## config.mk

```make
export PLATFORM = asap7
export DESIGN_NAME = alu_pipe
export DESIGN_NICKNAME = d
export VERILOG_FILES = /design/src/rtl/alu_pipe_pkg.sv /design/src/rtl/alu_pipe_core.sv /design/src/rtl/alu_pipe.sv
export SDC_FILE = /design/constraint.sdc
export NUM_CORES = 1
export LEC_CHECK = 0
export BUFFER_PORTS_ARGS = -buffer_cell BUFx3_ASAP7_75t_R
export CORE_MARGIN = 1
export CORE_UTILIZATION = 50
export CORNER = TC
export CTS_CLUSTER_DIAMETER = 50
export CTS_CLUSTER_SIZE = 14
export DETAILED_ROUTE_END_ITERATION = 7
export PLACE_DENSITY_LB_ADDON = 0.08
export RECOVER_POWER = 50
export SLEW_MARGIN = 20
export SYNTH_ARGS = -nofsm -noshare
export SYNTH_HDL_FRONTEND = slang
export SYNTH_HIERARCHICAL = 1
export SYNTH_MINIMUM_KEEP_SIZE = 0
export SYNTH_SLANG_ARGS = --single-unit
```

## constraint.sdc

```tcl
# times in ps, capacitances in fF
create_clock -name clk -period 745 [get_ports clk]
set_clock_uncertainty 5 [all_clocks]
set_input_delay 74.5 -clock clk [delete_from_list [all_inputs] [get_ports clk]]
set_output_delay 74.5 -clock clk [all_outputs]
set_load 10 [all_outputs]
```

## src/rtl/alu_pipe_pkg.sv

```systemverilog
// alu_pipe shared types.
// Opcodes and flag bundle.
package alu_pipe_pkg;

  localparam int FLAG_W = 3;

  typedef enum logic [3:0] {
    OP_ADD  = 4'd0,
    OP_SUB  = 4'd1,
    OP_AND  = 4'd2,
    OP_OR   = 4'd3,
    OP_XOR  = 4'd4,
    OP_XNOR = 4'd5,
    OP_NAND = 4'd6,
    OP_NOR  = 4'd7,
    OP_SHL  = 4'd8,
    OP_SHR  = 4'd9,
    OP_SRA  = 4'd10,
    OP_MIN  = 4'd11,
    OP_MAX  = 4'd12,
    OP_ACC  = 4'd13,
    OP_CLR  = 4'd14,
    OP_PASS = 4'd15
  } op_t;

  typedef struct packed {
    logic ovf;
    logic carry;
    logic zero;
  } flags_t;

endpackage

```

## src/rtl/alu_pipe_core.sv

```systemverilog
// alu_pipe combinational datapath.
// (op, a, b, acc) -> (result, flags).
module alu_pipe_core
  import alu_pipe_pkg::*;
#(
  parameter int WIDTH  = 8,
  parameter bit SAT_EN = 1'b0
) (
  input  op_t              op,
  input  logic [WIDTH-1:0] a,
  input  logic [WIDTH-1:0] b,
  input  logic [WIDTH-1:0] acc,
  output logic [WIDTH-1:0] result,
  output flags_t           flags
);

  localparam int SW = $clog2(WIDTH);
  localparam int M  = WIDTH - 1;
  localparam logic [WIDTH-1:0] SMAX =
    {1'b0, {(WIDTH-1){1'b1}}};
  localparam logic [WIDTH-1:0] SMIN =
    {1'b1, {(WIDTH-1){1'b0}}};

  logic [SW-1:0]    sh;
  logic [WIDTH-1:0] x;
  logic [WIDTH-1:0] y;
  logic [WIDTH:0]   sum;
  logic [WIDTH-1:0] raw;
  logic             arith;
  logic             sub;
  logic             ovf;
  logic             carry;

  assign sh = b[SW-1:0];

  // adder shared by ADD, SUB and ACC
  always_comb begin
    sub   = (op == OP_SUB);
    arith = (op == OP_ADD) || sub ||
            (op == OP_ACC);
    x     = (op == OP_ACC) ? acc : a;
    y     = (op == OP_ACC) ? a : b;
    sum   = sub ? {1'b0, x} - {1'b0, y}
                : {1'b0, x} + {1'b0, y};
    ovf   = arith &&
            (sub ? (x[M] != y[M])
                 : (x[M] == y[M])) &&
            (sum[M] != x[M]);
    carry = arith && sum[WIDTH];
  end

  // opcode select, clamp, flags
  always_comb begin
    raw = '0;
    unique case (op)
      OP_ADD,
      OP_SUB,
      OP_ACC:  raw = sum[WIDTH-1:0];
      OP_AND:  raw = a & b;
      OP_OR:   raw = a | b;
      OP_XOR:  raw = a ^ b;
      OP_XNOR: raw = ~(a ^ b);
      OP_NAND: raw = ~(a & b);
      OP_NOR:  raw = ~(a | b);
      OP_SHL:  raw = a << sh;
      OP_SHR:  raw = a >> sh;
      OP_SRA:  raw = $signed(a) >>> sh;
      OP_MIN:  raw = ($signed(a) < $signed(b))
                     ? a : b;
      OP_MAX:  raw = ($signed(a) > $signed(b))
                     ? a : b;
      OP_CLR:  raw = '0;
      OP_PASS: raw = a;
      default: raw = '0;
    endcase
    result = raw;
    if (SAT_EN && ovf)
      result = x[M] ? SMIN : SMAX;
    flags.ovf   = ovf;
    flags.carry = carry;
    flags.zero  = (result == '0);
  end

endmodule

```

## src/rtl/alu_pipe.sv

```systemverilog
// alu_pipe top: S1/S2 registers,
// accumulator and handshakes.
module alu_pipe
  import alu_pipe_pkg::*;
#(
  parameter int WIDTH  = 8,
  parameter bit SAT_EN = 1'b0
) (
  input  logic              clk,
  input  logic              rst,
  input  logic              in_valid,
  output logic              in_ready,
  input  op_t               op,
  input  logic [WIDTH-1:0]  a,
  input  logic [WIDTH-1:0]  b,
  output logic              out_valid,
  input  logic              out_ready,
  output logic [WIDTH-1:0]  result,
  output logic [FLAG_W-1:0] flags
);

  logic             s1_valid_q, s1_valid_d;
  op_t              s1_op_q,    s1_op_d;
  logic [WIDTH-1:0] s1_a_q,     s1_a_d;
  logic [WIDTH-1:0] s1_b_q,     s1_b_d;
  logic             s2_valid_q, s2_valid_d;
  logic [WIDTH-1:0] s2_res_q,   s2_res_d;
  flags_t           s2_flags_q, s2_flags_d;
  logic [WIDTH-1:0] acc_q,      acc_d;

  logic             s1_load;
  logic             s2_load;
  logic [WIDTH-1:0] core_res;
  flags_t           core_flags;

  alu_pipe_core #(
    .WIDTH  (WIDTH),
    .SAT_EN (SAT_EN)
  ) u_core (
    .op     (s1_op_q),
    .a      (s1_a_q),
    .b      (s1_b_q),
    .acc    (acc_q),
    .result (core_res),
    .flags  (core_flags)
  );

  // handshakes and next-state
  always_comb begin
    s2_load  = s1_valid_q &&
               (!s2_valid_q || out_ready);
    in_ready = !rst &&
               (!s1_valid_q || s2_load);
    s1_load  = in_valid && in_ready;

    s1_valid_d = s1_valid_q;
    s1_op_d    = s1_op_q;
    s1_a_d     = s1_a_q;
    s1_b_d     = s1_b_q;
    if (s1_load) begin
      s1_valid_d = 1'b1;
      s1_op_d    = op;
      s1_a_d     = a;
      s1_b_d     = b;
    end else if (s2_load) begin
      s1_valid_d = 1'b0;
    end

    s2_valid_d = s2_valid_q;
    s2_res_d   = s2_res_q;
    s2_flags_d = s2_flags_q;
    if (s2_load) begin
      s2_valid_d = 1'b1;
      s2_res_d   = core_res;
      s2_flags_d = core_flags;
    end else if (out_ready) begin
      s2_valid_d = 1'b0;
    end

    acc_d = acc_q;
    if (s2_load &&
        (s1_op_q == OP_ACC ||
         s1_op_q == OP_CLR))
      acc_d = core_res;
  end

  // pipeline and accumulator state
  always_ff @(posedge clk) begin
    if (rst) begin
      s1_valid_q <= 1'b0;
      s1_op_q    <= OP_ADD;
      s1_a_q     <= '0;
      s1_b_q     <= '0;
      s2_valid_q <= 1'b0;
      s2_res_q   <= '0;
      s2_flags_q <= '0;
      acc_q      <= '0;
    end else begin
      s1_valid_q <= s1_valid_d;
      s1_op_q    <= s1_op_d;
      s1_a_q     <= s1_a_d;
      s1_b_q     <= s1_b_d;
      s2_valid_q <= s2_valid_d;
      s2_res_q   <= s2_res_d;
      s2_flags_q <= s2_flags_d;
      acc_q      <= acc_d;
    end
  end

  assign out_valid = s2_valid_q;
  assign result    = s2_res_q;
  assign flags     = s2_flags_q;

endmodule

```

==> impl_metrics.py, run 1 <==
metrics = {
    "run_status": {
        "status": "finished clean",
    },
    "sta": {
        "setup_violations": 0,
        "fmax_mhz": 1570,
        "slew-limit-headroom": 0.297,
        "period_share": 0.854,
        "timing.hold.ws_ps": 31.6,
        "tightestPinTransition_ps": 225,
        "setup_tns_ps": 0,
        "rsz0062_at_grt": "no",
        "period_needed_ps": 636,
        "hold_viol_final": 0,
        "slew_violations": 0,
    },
    "setup_path": {
        "crit_path_max_fanout": 32,
        "timing.rr.start": "s1_op_q[1]",
        "crit_type": "reg -> reg",
        "crit_top_cell": "FAx1",
        "max_stage_delay_ps": 76,
        "slowest_stage": "OR4x1",
        "end_kind": "flop",
        "cp-start-kind": "flop",
        "crit_arrival_ps": 676,
        "crit_chain": "INVx1 > BUFx3 > OR4x1 > OA21x2 > XOR2x2 > FAx1 > FAx1 > INVx1 > FAx1 > XOR2x2 > XNOR2x2 > OA211x2 > AND4x1 > AND4x1 > AND4x2 > OR3x1 > OA211x2",
        "cp.required_ps": 785,
        "setup.worst_path.start": "s1_op_q[1]",
    },
    "cts": {
        "cts_resized": 0,
        "ctsHoldBuffers": 0,
        "cts_buffers": 5,
        "clk_path_buf_depth": 2,
        "clk_latency_ps": 57,
        "cts_num_sinks": 41,
        "root_buffer": "BUFx4",
        "cts_setup_buffers": 0,
        "cts_tree": "done",
        "htreeDepth": 2,
        "cts.reportedPaths.clkPinSlew_ps": 26,
    },
    "run": {
        "drv_cap": 0,
    },
    "floorplan": {
        "die_x_um": 14.0,
        "dieArea_um2": 196,
        "die_h_um": 14.0,
        "core_area_um2": 142,
        "io_pins": 37,
        "initial_core_util": 0.508,
        "rows": 44,
    },
    "hold_path": {
        "hold_path_startpoint": "a[6]",
        "hp-class": "in -> reg",
    },
    "global_route": {
        "grt_start_max_net_pins": 34,
        "grtUsageTotal": 0.108,
        "first_global_vias": 5221,
        "gr-usage-m4": 0.0293,
        "grt_use_m2": 0.258,
        "grt_busiest_layer": "M2",
        "grt_pass1_wl_mm": 2.70,
        "gr-usage-m3": 0.217,
        "grt-ovfl-total": 0,
    },
    "synthesis": {
        "async_flop_share": 0,
        "synth_area_leaders": "DFFHQNx1 17%, AO21x1 6.1%, AOI211x1 5.8%",
        "ys_ff_latch": 41,
        "yosys_warnings": 33,
        "ys_seq_area_frac": 0.166,
        "synth.largest_area_cell": "DFFHQNx1",
        "synth.avg_cell_area_um2": 0.113,
        "synth.top_cell.area_share": 0.166,
        "ys_types": 46,
        "synth_nets": 662,
        "yosysMostFrequentCell": "INVx1",
        "ys_top_cells_by_count": "79 x INVx1, 50 x AO21x1, 44 x BUFx2",
        "syn-instance-count": 635,
        "synth_ff_type": "DFFHQNx1",
        "synth_area_um2": 72.1,
    },
    "cells_and_area": {
        "regArea_um2": 12.0,
        "fin_nets": 652,
        "areaGrowthSynthToFinish_pct": 3.28,
        "antennaDiodeCount": 0,
        "multi_input_area_um2": 51.1,
        "drive_gt1_frac": 0.348,
        "nFillCells": 778,
    },
    "drt": {
        "ant_nets": 0,
        "dr.pass1.iters": 4,
        "vias_per_cell": 8.23,
        "routedWlPerCell_um": 2.43,
        "vias": 5877,
        "first_iter_violations": 181,
        "drc": 0,
        "routed_wirelength_mm": 1.73,
    },
    "place": {
        "dp_hpwl_mm": 1.30,
        "port_buffers": 36,
        "gp_congestion": 0.604,
    },
    "power": {
        "peakVddDrop_mv": 1.10,
        "power_density_nw_per_um2": 3370,
        "leakagePower_uw": 0.0635,
    },
}
==> metal layers <==
metal | routed length, um | share of wire
M7 | 0 | 0
M6 | 0 | 0
M3 | 854 | 0.49
M5 | 32 | 0.018
M2 | 672 | 0.39
M4 | 174 | 0.10
==> cells in the final DEF (no fill, tap or decap), types with 2 or more instances in the layout <==
cell,count
AO221x1,7
BUFx2,12
AND5x1,2
AO21x2,20
AOI21x1,12
BUFx3,38
NOR3x1,9
AND3x1,30
AO32x1,10
AND4x1,8
FAx1,3
OR4x1,16
AO21x1,50
BUFx4,5
OAI21x1,9
AO31x2,6
OA21x2,26
XNOR2x1,2
AOI221x1,9
AND2x2,28
MAJx2,9
OR2x2,9
AO22x1,6
XNOR2x2,15
NAND2x1,34
OA31x2,2
XOR2x2,7
AO222x2,2
OA211x2,30
INVx1,79
NOR2x1,18
AOI211x1,24
OR3x1,35
DFFHQNx1,41
==> final timing paths <==
path                                   to  slack, ps  cells after the start
worst max-delay path             flags[0]        109                     17
worst min-delay path            s1_a_q[6]         32                      2
worst max register to register   flags[0]        109                     17
worst min register to register   acc_q[5]         53                      1
==> through the flow <==
step	total power, uW	instances	instance area [um2]	util	worst slack [ps]
floorplan	190	635	72.1	-	91.3
global placement	202	706	73.5	0.518	120
detailed placement	202	706	73.5	0.518	113
CTS	251	714	74.6	0.526	111
global route	258	714	74.4	0.525	93.7
finish	251	714	74.4	0.525	109
==> worst max-delay path, delay by kind of cell, from the launching register on <==
| family | cells | cell delay (ps) |
|---|---|---|
| and+or+nand+nor | 5 | 188 |
| buffers and inverters | 3 | 85 |
| AOI/OAI and AO/OA | 3 | 89 |
| DFF | 1 | 68 |
| adders and majority gates | 3 | 84 |
| xor gates and xnor gates | 3 | 99 |
==> cell families (layout without fill, tap and decap cells) <==
| group | count (synthesis) | after routing | share of synthesized area |
|---|---|---|---|
| AOI/OAI and AO/OA | 220 | 220 | 0.381 |
| adders and majority gates | 12 | 12 | 0.0249 |
| buffers and inverters | 146 | 137 | 0.124 |
| xor gates and xnor gates | 25 | 25 | 0.0562 |
| and+or+nand+nor | 191 | 191 | 0.248 |
| DFF | 41 | 41 | 0.166 |
==> area by class of cell <==
type                    count  area share
clock inverters             1    0.000979
well taps                  88      0.0345
repair buffers             50      0.0564
multi-input cells         448       0.687
flip-flops and latches     41       0.161
inverters                  79      0.0464
clock buffers               7      0.0143
==> flip-flops by register name, summed over array words and instances (netlist names) <==
name / count
s1_a_q: 8
result: 8
s1_valid_q: 1
flags: 3
s1_b_q: 8
acc_q: 8
out_valid: 1
s1_op_q: 4
==> where the power goes <==
group	internal [uW]	switching, uW	leakage, uW
clock network	28.5	22.6	0.00153
registers	69.3	2.81	0.00918
logic	58.0	69.4	0.0527
total	156	94.9	0.0635
Note: power is estimated with default switching activity, not from simulation.
==> run 2, diff against run 1 <==
- REMOVE_ABC_BUFFERS: default -> 1
==> run 2 against run 1 <==
  * Fmax is 3.9% lower
  * Wire length is 3.4% higher
  * First-iteration DRC count is 33% lower
  * Setup slack worse by 26 ps
  * Sequential share of layout area hardly changed
  * Non-clock buffer count is 1 higher
  * Global-route usage is 0.29 points higher
==> impl_metrics.py, run 2 (synthesis results as in run 1) <==
metrics = {
    "cts": {
        "cts.reportedPaths.clkPinSlew_ps": 27,
        "cts_tree": "done",
        "cts_num_sinks": 41,
        "cts_resized": 0,
        "clk_path_buf_depth": 2,
        "cts_setup_buffers": 0,
        "htreeDepth": 2,
        "ctsHoldBuffers": 0,
        "clk_latency_ps": 58,
        "cts_buffers": 5,
        "root_buffer": "BUFx4",
    },
    "floorplan": {
        "core_area_um2": 142,
        "die_h_um": 14.0,
        "io_pins": 37,
        "dieArea_um2": 196,
        "initial_core_util": 0.508,
        "die_x_um": 14.0,
        "rows": 44,
    },
    "cells_and_area": {
        "final_cell_mix": "79 x INVx1, 50 x AO21x1, 41 x DFFHQNx1",
        "areaGrowthSynthToFinish_pct": 3.58,
        "fin_nets": 653,
        "multi_input_area_um2": 51.1,
        "final_common_cell": "INVx1",
        "nFillCells": 805,
        "regArea_um2": 12.0,
        "drive_gt1_frac": 0.349,
        "antennaDiodeCount": 0,
    },
    "power": {
        "power_density_nw_per_um2": 3430,
        "peakVddDrop_mv": 1.09,
        "leakagePower_uw": 0.0639,
    },
    "sta": {
        "slew_violations": 0,
        "period_needed_ps": 662,
        "fin_ws_ps": 83.0,
        "fmax_mhz": 1510,
        "setup_tns_ps": 0,
        "tightestPinTransition_ps": 229,
        "hold_viol_final": 0,
        "rsz0062_at_grt": "no",
        "setup_violations": 0,
        "period_share": 0.889,
        "slew-limit-headroom": 0.286,
    },
    "place": {
        "dp_hpwl_mm": 1.34,
        "port_buffers": 36,
        "gp_congestion": 0.595,
        "dp_slack_ps": 88.1,
    },
    "global_route": {
        "grtUsageTotal": 0.111,
        "first_global_vias": 5266,
        "grt_pass1_wl_mm": 2.74,
        "grt-ovfl-total": 0,
        "grt_start_max_net_pins": 38,
    },
    "setup_path": {
        "crit_path_max_fanout": 15,
        "cp.required_ps": 786,
        "cp-start-kind": "flop",
        "end_kind": "flop",
        "crit_type": "reg -> reg",
        "crit_arrival_ps": 703,
    },
    "drt": {
        "routedWlPerCell_um": 2.51,
        "vias": 5919,
        "vias_per_cell": 8.28,
        "routed_wirelength_mm": 1.79,
        "dr.pass1.iters": 4,
        "ant_nets": 0,
        "first_iter_violations": 121,
        "drc": 0,
    },
    "run": {
        "drv_cap": 0,
    },
    "run_status": {
        "status": "finished clean",
    },
    "hold_path": {
        "hp-class": "in -> reg",
    },
}
==> run 2: changes by cell type in the layout (fill, tap and decap cells not counted) <==
cell,change
BUFx10,+1
BUFx3,+1
BUFx4f,-1
INVx3,-1
INVx6,+1
==> run 2: routing by layer <==
layer	up-vias	share of wire	routed length (um)	track usage
M5	0	0.019	34	0.0195
M3	368	0.49	885	0.220
M4	31	0.11	190	0.0358
M2	3289	0.38	681	0.260
M7	-	0	0	0
M6	0	0	0	0
M1	2231	-	-	-
==> run 2: area by class of cell <==
type / instances / share of cell area
inverters: 79 / 0.0463
flip-flops and latches: 41 / 0.160
clock inverters: 1 / 0.00156
clock buffers: 7 / 0.0154
multi-input cells: 448 / 0.685
repair buffers: 51 / 0.0574
well taps: 88 / 0.0344
==> run 2: path summary, 6_finish.rpt <==
check | start | to | slack, ps | cells past startpoint
max | s1_op_q[0] | flags[0] | 83 | 19
min | b[6] | s1_b_q[6] | 30 | 2
max reg2reg | s1_op_q[0] | flags[0] | 83 | 19
min reg2reg | acc_q[6] | acc_q[6] | 53 | 1
==> run 2: stage by stage <==
step | total power (uW) | std cells | area [um2] | utilization | hold slack (ps)
after floorplan | 180 | 568 | 66.6 | - | 49.7
after global placement | 201 | 707 | 73.6 | 0.519 | 53.4
after detailed placement | 202 | 707 | 73.6 | 0.519 | 53.5
after CTS | 256 | 715 | 74.9 | 0.528 | 28.8
after global routing | 263 | 715 | 74.6 | 0.527 | 25.9
final | 256 | 715 | 74.6 | 0.527 | 29.7
==> run 2: power by group <==
group          leakage [uW]  internal [uW]  total, uW  switching [uW]
registers           0.00918           69.3       72.1            2.78
logic                0.0529           58.1        127            69.2
clock network       0.00177           32.1       56.3            24.3
==> run 2: critical path, cell delays in order (launching register included) <==
cell,delay [ps]
DFFHQNx1,68
INVx1,46
AND2x2,51
AND3x1,30
BUFx3,32
AND2x2,28
OA21x2,23
XOR2x2,29
FAx1,29
FAx1,26
INVx1,24
FAx1,28
XOR2x2,35
XNOR2x2,29
OA211x2,29
AND4x1,29
AND4x1,31
AND4x2,35
OR3x1,15
OA211x2,26
